--- config.mk ---
export PLATFORM = asap7
export DESIGN_NAME = smuladd_seq
export DESIGN_NICKNAME = d
export VERILOG_FILES = /design/src/rtl/smuladd_seq.sv
export SDC_FILE = /design/constraint.sdc
export NUM_CORES = 2
export LEC_CHECK = 0
export ABC_CLOCK_PERIOD_IN_PS = 830
export BUFFER_PORTS_ARGS = -buffer_cell BUFx2_ASAP7_75t_R
export CELL_PAD_IN_SITES_DETAIL_PLACEMENT = 1
export CELL_PAD_IN_SITES_GLOBAL_PLACEMENT = 2
export CORE_ASPECT_RATIO = 0.7
export CORE_UTILIZATION = 24
export CORNER = TC
export CTS_CLUSTER_SIZE = 12
export DETAILED_ROUTE_END_ITERATION = 7
export PLACE_DENSITY_LB_ADDON = 0.12
export SYNTH_ARGS = -nofsm -noshare
export SYNTH_HDL_FRONTEND = slang
export SYNTH_SLANG_ARGS = --single-unit
--- constraint.sdc ---
# times in ps, capacitances in fF
create_clock -name clk -period 830 [get_ports clk]
set_input_delay 0 -clock clk [delete_from_list [all_inputs] [get_ports clk]]
set_output_delay 0 -clock clk [all_outputs]
set_load 1 [all_outputs]
--- src/rtl/smuladd_seq.sv ---
// smuladd_seq: sequential signed multiply-add, y = q*dvsr + rem.
// It rebuilds a dividend from the results of SDIV/SMOD. It uses a radix-2
// shift-add over DATAWIDTH cycles, so no wide combinational multiplier is needed.
//
// State table
//   state | meaning
//   IDLE  | waiting for start; y/ovf hold the last result
//   CALC  | one partial product per cycle, W cycles
//   FIN   | apply sign, add rem, update y/ovf, pulse done
//
// Ports
//   clk   rising-edge clock
//   rst   asynchronous active-low reset
//   start operation request, honoured only while idle
//   q     signed multiplicand (quotient)
//   dvsr  signed multiplier (divisor)
//   rem   signed addend (remainder)
//   busy  operation in progress
//   done  one-cycle pulse when y/ovf have just been updated
//   y     low W bits of q*dvsr+rem
//   ovf   exact result does not fit in W-bit signed
module smuladd_seq #(
   parameter int DATAWIDTH = 64
) (
   input  logic                 clk,
   input  logic                 rst,
   input  logic                 start,
   input  logic [DATAWIDTH-1:0] q,
   input  logic [DATAWIDTH-1:0] dvsr,
   input  logic [DATAWIDTH-1:0] rem,
   output logic                 busy,
   output logic                 done,
   output logic [DATAWIDTH-1:0] y,
   output logic                 ovf
);

   localparam int W  = DATAWIDTH;
   localparam int CW = $clog2(W);
   localparam int AW = 2 * W;
   localparam int PW = 2 * W + 1;

   localparam logic [1:0] IDLE = 2'd0;
   localparam logic [1:0] CALC = 2'd1;
   localparam logic [1:0] FIN  = 2'd2;

   logic [1:0]    state;
   logic [CW-1:0] cnt;
   logic [AW-1:0] mcand;
   logic [W-1:0]  mplier;
   logic [W-1:0]  rem_r;
   logic [AW-1:0] acc;
   logic          sgn;

   // |-2^(W-1)| wraps to the bit pattern 2^(W-1), which is correct as unsigned.
   logic [W-1:0]  q_mag;
   logic [W-1:0]  dvsr_mag;
   logic [PW-1:0] p_full;
   logic [PW-1:0] r_full;
   logic          r_ovf;

   always_comb begin
      q_mag    = q[W-1]    ? (W'(0) - q)    : q;
      dvsr_mag = dvsr[W-1] ? (W'(0) - dvsr) : dvsr;
      p_full   = sgn ? (PW'(0) - {1'b0, acc}) : {1'b0, acc};
      r_full   = p_full + {{(W + 1){rem_r[W-1]}}, rem_r};
      // Fits in W-bit signed only if bits 2W..W-1 are all copies of the sign.
      r_ovf    = ~(&r_full[PW-1:W-1]) & (|r_full[PW-1:W-1]);
   end

   assign busy = (state != IDLE);

   always_ff @(posedge clk or negedge rst) begin
      if (!rst) begin
         state  <= IDLE;
         cnt    <= '0;
         mcand  <= '0;
         mplier <= '0;
         rem_r  <= '0;
         acc    <= '0;
         sgn    <= 1'b0;
         done   <= 1'b0;
         y      <= '0;
         ovf    <= 1'b0;
      end else begin
         done <= 1'b0;
         case (state)
            IDLE: begin
               if (start) begin
                  mcand  <= {{W{1'b0}}, q_mag};
                  mplier <= dvsr_mag;
                  rem_r  <= rem;
                  sgn    <= q[W-1] ^ dvsr[W-1];
                  acc    <= '0;
                  cnt    <= '0;
                  state  <= CALC;
               end
            end
            CALC: begin
               // mcand is pre-shifted each cycle, so it always equals |q| << cnt.
               if (mplier[0]) begin
                  acc <= acc + mcand;
               end
               mcand  <= mcand << 1;
               mplier <= mplier >> 1;
               cnt    <= cnt + CW'(1);
               if (cnt == CW'(W - 1)) begin
                  state <= FIN;
               end
            end
            FIN: begin
               y     <= r_full[W-1:0];
               ovf   <= r_ovf;
               done  <= 1'b1;
               state <= IDLE;
            end
            default: begin
               state <= IDLE;
            end
         endcase
      end
   end

endmodule

==> Yosys cells after proc, flatten, opt, wreduce, memory -nomap -nowiden <==
Index checks and enable logic that the tools add are counted.
{ "classes": {"n_addsub": 6, "multipliers": 0, "n_div": 0, "n_lt_le_gt_ge": 0, "eq_ne": 6, "n_shift": 0, "mux": 16, "bitwise": 3, "reduce_logical": 9} }
{ "ops": {"columns": ["operator", "count"], "rows": [
  ["128-bit one-hot mux with 2 select lines", 2],
  ["128-bit two-way mux", 3],
  ["64-bit two-way mux", 3],
  ["129-bit adder", 1],
  ["129-bit two-way mux", 1],
  ["1-bit by 128-bit subtractor with 129-bit output, first input constant", 1],
  ["128-bit adder", 1],
  ["64-bit one-hot mux with 2 select lines", 1],
  ["1-bit by 64-bit subtractor with 64-bit output, first input constant", 2],
  ["66-bit AND reduction", 1],
  ["66-bit OR reduction", 1],
  ["6-bit one-hot mux with 2 select lines", 1],
  ["6-bit by 1-bit adder with 6-bit output, second input constant", 1],
  ["6-bit == test, second input constant", 1],
  ["6-bit two-way mux", 1],
  ["2-bit != test, second input constant", 3],
  ["2-bit AND reduction", 3],
  ["2-bit two-way mux", 2],
  ["2-bit one-hot mux with 2 select lines", 1],
  ["2-bit nonzero test", 2],
  ["3-bit AND reduction", 1],
  ["2-bit by 1-bit == test with 1-bit output, second input constant", 1],
  ["2-bit == test, second input constant", 1],
  ["2-bit logical NOT", 1],
  ["other kinds (4)", 4]
]} }
{ "word_totals": {"regBits": 459, "latch_bits": 0, "mem_bits_rw": 0, "rom_bits": 0, "input_bits": 195, "wordCells": 50, "memories": 0} }

==> Longest topological paths before layout <==
{ "depth": {"ltp_word": 6, "depth_mapped": 23, "depth_no_buf": 20} }

==> Worst setup path after synthesis <==
No wires, ideal clock.
{ "synth_path": {"path_kind": "reg-to-reg", "from": "register acc[7]", "to": "register ovf", "setup_time_ps": 8.5, "t_arrival_ps": 827.6, "t_required_ps": 821.5, "path_slack_ps": -6.2, "path_stages_with_launch": 21, "n_path_buf": 2, "period_less_slack_ps": 836.2, "cell_sequence": "DFFASRHQNx1 -> BUFx2 -> AND4x1 -> AND2x2 -> BUFx2 -> AND5x1 -> AO31x2 -> XNOR2x2 -> OR5x1 -> AOI22x1 -> AND3x1 -> AOI221x1 -> OAI21x1 -> XNOR2x2 -> OR5x1 -> OR5x1 -> OR4x1 -> OR5x1 -> OR4x1 -> OR4x1 -> OA211x2"} }
{ "synth_between": {"elab_chain_len": 6} }
{ "synth_lines": {"columns": ["item", "line_no", "rtl"], "rows": [
  ["start, declared", "51", "logic [AW-1:0] acc;"],
  ["start signal, assigned", "101", "acc <= acc + mcand;"],
  ["1-bit by 128-bit subtractor with 129-bit output", "64", "p_full = sgn ? (PW'(0) - {1'b0, acc}) : {1'b0, acc};"],
  ["129-bit two-way mux (*)", "64", null],
  ["129-bit adder (*)", "65", "r_full = p_full + {{(W + 1){rem_r[W-1]}}, rem_r};"],
  ["66-bit AND reduction", "67", "r_ovf = ~(&r_full[PW-1:W-1]) & (|r_full[PW-1:W-1]);"],
  ["1-bit inverter", "67", null],
  ["1-bit AND (*)", "67", null],
  ["end signal, assigned", "112", "ovf <= r_ovf;"],
  ["end, declared", "34", "output logic ovf"]
]} }
Mark *: on every way between the ends. The rest lies on a longest branch, timed or not.
A chain may end at the register's enable or synchronous reset.

==> Final worst setup path <==
{ "layout_path": {"from": "register acc[19]", "to": "register ovf"} }
Same word-level chain as after synthesis.

==> run_results.csv <==
group,metric,value,unit
outcome,status,"complete, but fails checks",
outcome,violations,"max-slew violations, negative setup slack",
timing,layout_setup_ws,-9.47,ps
floorplanning,pin_count,262,
logic_synthesis,synth-async-reset-ratio,100,%
timing,setup_viol,1,
setup_path,reg2regPathDepth,22,
timing,min_period,839,ps
clock_tree,clock-sinks,459,
floorplanning,die_h,51.7,um
drt,first_pass_iters,4,
logic_synthesis,synth_cell_type_count,46,
placed_design,place_ws,-3.58,ps
timing,relSlewSlack,-0.974,%
floorplanning,dieWidth,73.0,um
timing,rsz0062_at_grt,"yes",
drt,drc,0,
floorplanning,start_util,24.2,%
placed_design,post-dp-hpwl,29.3,mm
timing,max_freq,1190,MHz
floorplanning,rows,183,
timing,drv_slew,3,
drt,drtAntennaViolNets,0,
logic_synthesis,ys_top_cells_by_count,"608 x AND2x2, 590 x AO21x1, 509 x BUFx2",
clock_tree,root_buffer,"BUFx16f",
logic_synthesis,synth_area_leaders,"DFFASRHQNx1 21%, XNOR2x2 9.0%, AND2x2 6.3%",
logic_synthesis,synth_xor_area_share,13.5,%
final_layout,num-fill-cells,19800,
global_routing,overflow,0,
clock_tree,htreeDepth,2,
setup_path,crit_arrival,929,ps
setup_path,worst_setup_path_start_kind,"flop",
logic_synthesis,yosysTopAreaCell,"DFFASRHQNx1",
setup_path,reg2reg_slack,-9,ps
logic_synthesis,synth.most_common_cell,"AND2x2",
floorplanning,dieArea,0.00378,mm^2
pwr,power,0.0126,W
timing,hold_viol,0,
logic_synthesis,ys.flop_type,"DFFASRHQNx1",
logic_synthesis,avgSynthCellArea,0.124,um^2
final_layout,drive_above_1_share,51.9,%
global_routing,grt_max_degree,110,
hold_path,hp-class,"in -> async",
clock_tree,cts_buffer_depth,3,
drt,viasPerCell,8.26,
final_layout,antennaDiodeCount,0,
final_layout,syn_to_final_growth,24.4,%
logic_synthesis,yosysWarnings,1,
clock_tree,cts_tree,"done",
timing,timing.hold.ws,19.4,ps
clock_tree,numCtsBuffers,44,
final_layout,fin_util,30.1,%
global_routing,track_usage,10.9,%
logic_synthesis,synth_top_area_share,20.5,%
placed_design,place_area,942,um^2
setup_path,r2r-end,"ovf",
setup_path,critPathCaptureType,"flop",
setup_path,crit_path_start,"acc[19]",
logic_synthesis,synthSimpleGateAreaFrac,28.4,%
final_layout,nets,9293,
drt,routed_wl,35.9,mm
placed_design,io_buffers,261,
clock_tree,path_clk_slew,15,ps
pwr,vdd_drop_max,2.80,mV
timing,fin_crit_sh,101,%
setup_path,worstSetupPathType,"reg -> reg",
logic_synthesis,yosysSeqAreaShare,20.5,%
floorplanning,core_region_area,0.00351,mm^2
logic_synthesis,synthesis.area,848,um^2
pwr,p_leak,896,nW
timing,tightest_slew,323,ps
setup_path,worstPathRequired,920,ps
logic_synthesis,synthAdderAreaFrac,3.14,%
setup_path,reg2reg_from,"acc[19]",
logic_synthesis,synthCells,6850,
logic_synthesis,synth_compound_area_share,27.9,%
global_routing,first_global_vias,68100,
global_routing,grt_pass1_wl,48.9,mm
pwr,pwr_density_cell,11900,mW/mm^2
drt,vias,79700,
drt,wire_per_inst,3.72,um
placed_design,gp_congestion,0.616,
timing,clock_skew,14.9,ps
clock_tree,worstSkewPairLatency,105,ps
final_layout,postLayoutCellArea,0.00105,mm^2
setup_path,path_max_fanout,6,
job,max_cap_violations,0,
logic_synthesis,ys_ff_latch,459,
drt,drt-initial-drc-count,1587,
logic_synthesis,synth_comb_area_leader,"simple AND/OR/NAND/NOR gates",
==> where the power goes <==
part	switching [W]	internal (W)	total [W]	leakage (nW)
Sequential	0.000487	0.000978	0.00146	74.0
Clock	0.000306	0.000525	0.000831	32.3
Combinational	0.00523	0.00504	0.0103	790
==> per-layer routing <==
| metal | wire [um] | track usage (%) | vias to the layer above |
|---|---|---|---|
| M7 | 0 | 0 | - |
| M6 | 0 | 0 | 0 |
| M5 | 325 | 0.787 | 2 |
| M4 | 3230 | 3.46 | 250 |
| M3 | 13200 | 16.7 | 4013 |
| M2 | 19100 | 33.1 | 47000 |
| M1 | - | - | 28400 |
==> cell families after synthesis <==
kind of cell	count (synthesis)
AOI/OAI and AO/OA	2005
xor gates and xnor gates	712
adders and majority gates	202
buffers and inverters	918
DFF	459
other	1
and+or+nand+nor	2553
==> final cells by class <==
class                   count  area [um^2]  share of cell area [%]
inverters                 393         17.3                    1.64
flip-flops and latches    459          174                    16.5
tie cells                 459         20.1                    1.90
clock buffers              47         19.1                    1.81
repair buffers           2267          186                    17.6
clock inverters             4         1.21                   0.115
well taps                 551         16.1                    1.52
multi-input cells        5472          621                    58.9
==> timing repair <==
action | 4_1_cts | 5_1_grt
endpoints found under the setup margin | 1 | 3
hold endpoints to repair | 409 | 0
hold buffers | 1106 | 0
setup buffers | 43 | 31
pin swaps | 43 | 54
cloned | 1 | 2
==> flip-flops by register name, indices dropped and copies added, names as in the netlist, 2 cells and up <==
signal  cells
acc       128
state       2
cnt         6
mplier     64
mcand     128
y          64
rem_r      64
==> worst max-delay path, cell delays in order (launching register included) <==
cell and delay (ps):
DFFASRHQNx1 78, BUFx3 28, BUFx3 24, AND2x4 27, AND5x1 45, AND5x2 50, BUFx6f 26, AO31x2 23
XNOR2x2 43, BUFx3 26, OR4x1 45, AND2x2 28, OR3x1 36, OR3x1 32, OA21x2 31, NAND2x1 13
AO21x1 19, XNOR2x2 37, OR5x1 44, OR5x1 47, OR4x1 40, OR4x1 36, OA211x2 38
==> placed cells by master (no fill, tap or decap), types with 212 or more instances in the layout <==
| cell type | instances |
|---|---|
| BUFx2 | 1367 |
| BUFx3 | 794 |
| AND2x2 | 602 |
| AO21x1 | 584 |
| XNOR2x2 | 478 |
| DFFASRHQNx1 | 459 |
| TIEHIx1 | 459 |
| INVx1 | 389 |
| OA21x2 | 381 |
| NAND2x1 | 379 |
| OAI21x1 | 360 |
| AND3x1 | 324 |
| AND4x1 | 250 |
| XOR2x2 | 232 |
| OR2x2 | 216 |
| OR3x1 | 212 |
==> stage by stage <==
step                      std cells  TNS (ps)
after global placement         8418     -5.51
after detailed placement       8418     -3.58
after global routing           9652     -12.4
after floorplan                7308         0
after CTS                      9618         0
final                          9652     -9.47
==> worst max-delay path by stage <==
stage / end / slack (ps) / cells past startpoint
4_1_cts: ovf / 0.1 / 22
2_1_floorplan: ovf / 7 / 21
5_1_grt: ovf / -12 / 21
3_3_place_gp: ovf / -6 / 19
6_report: ovf / -9 / 22
3_5_place_dp: ovf / -4 / 21
Note: power is estimated with default switching activity, not from simulation.
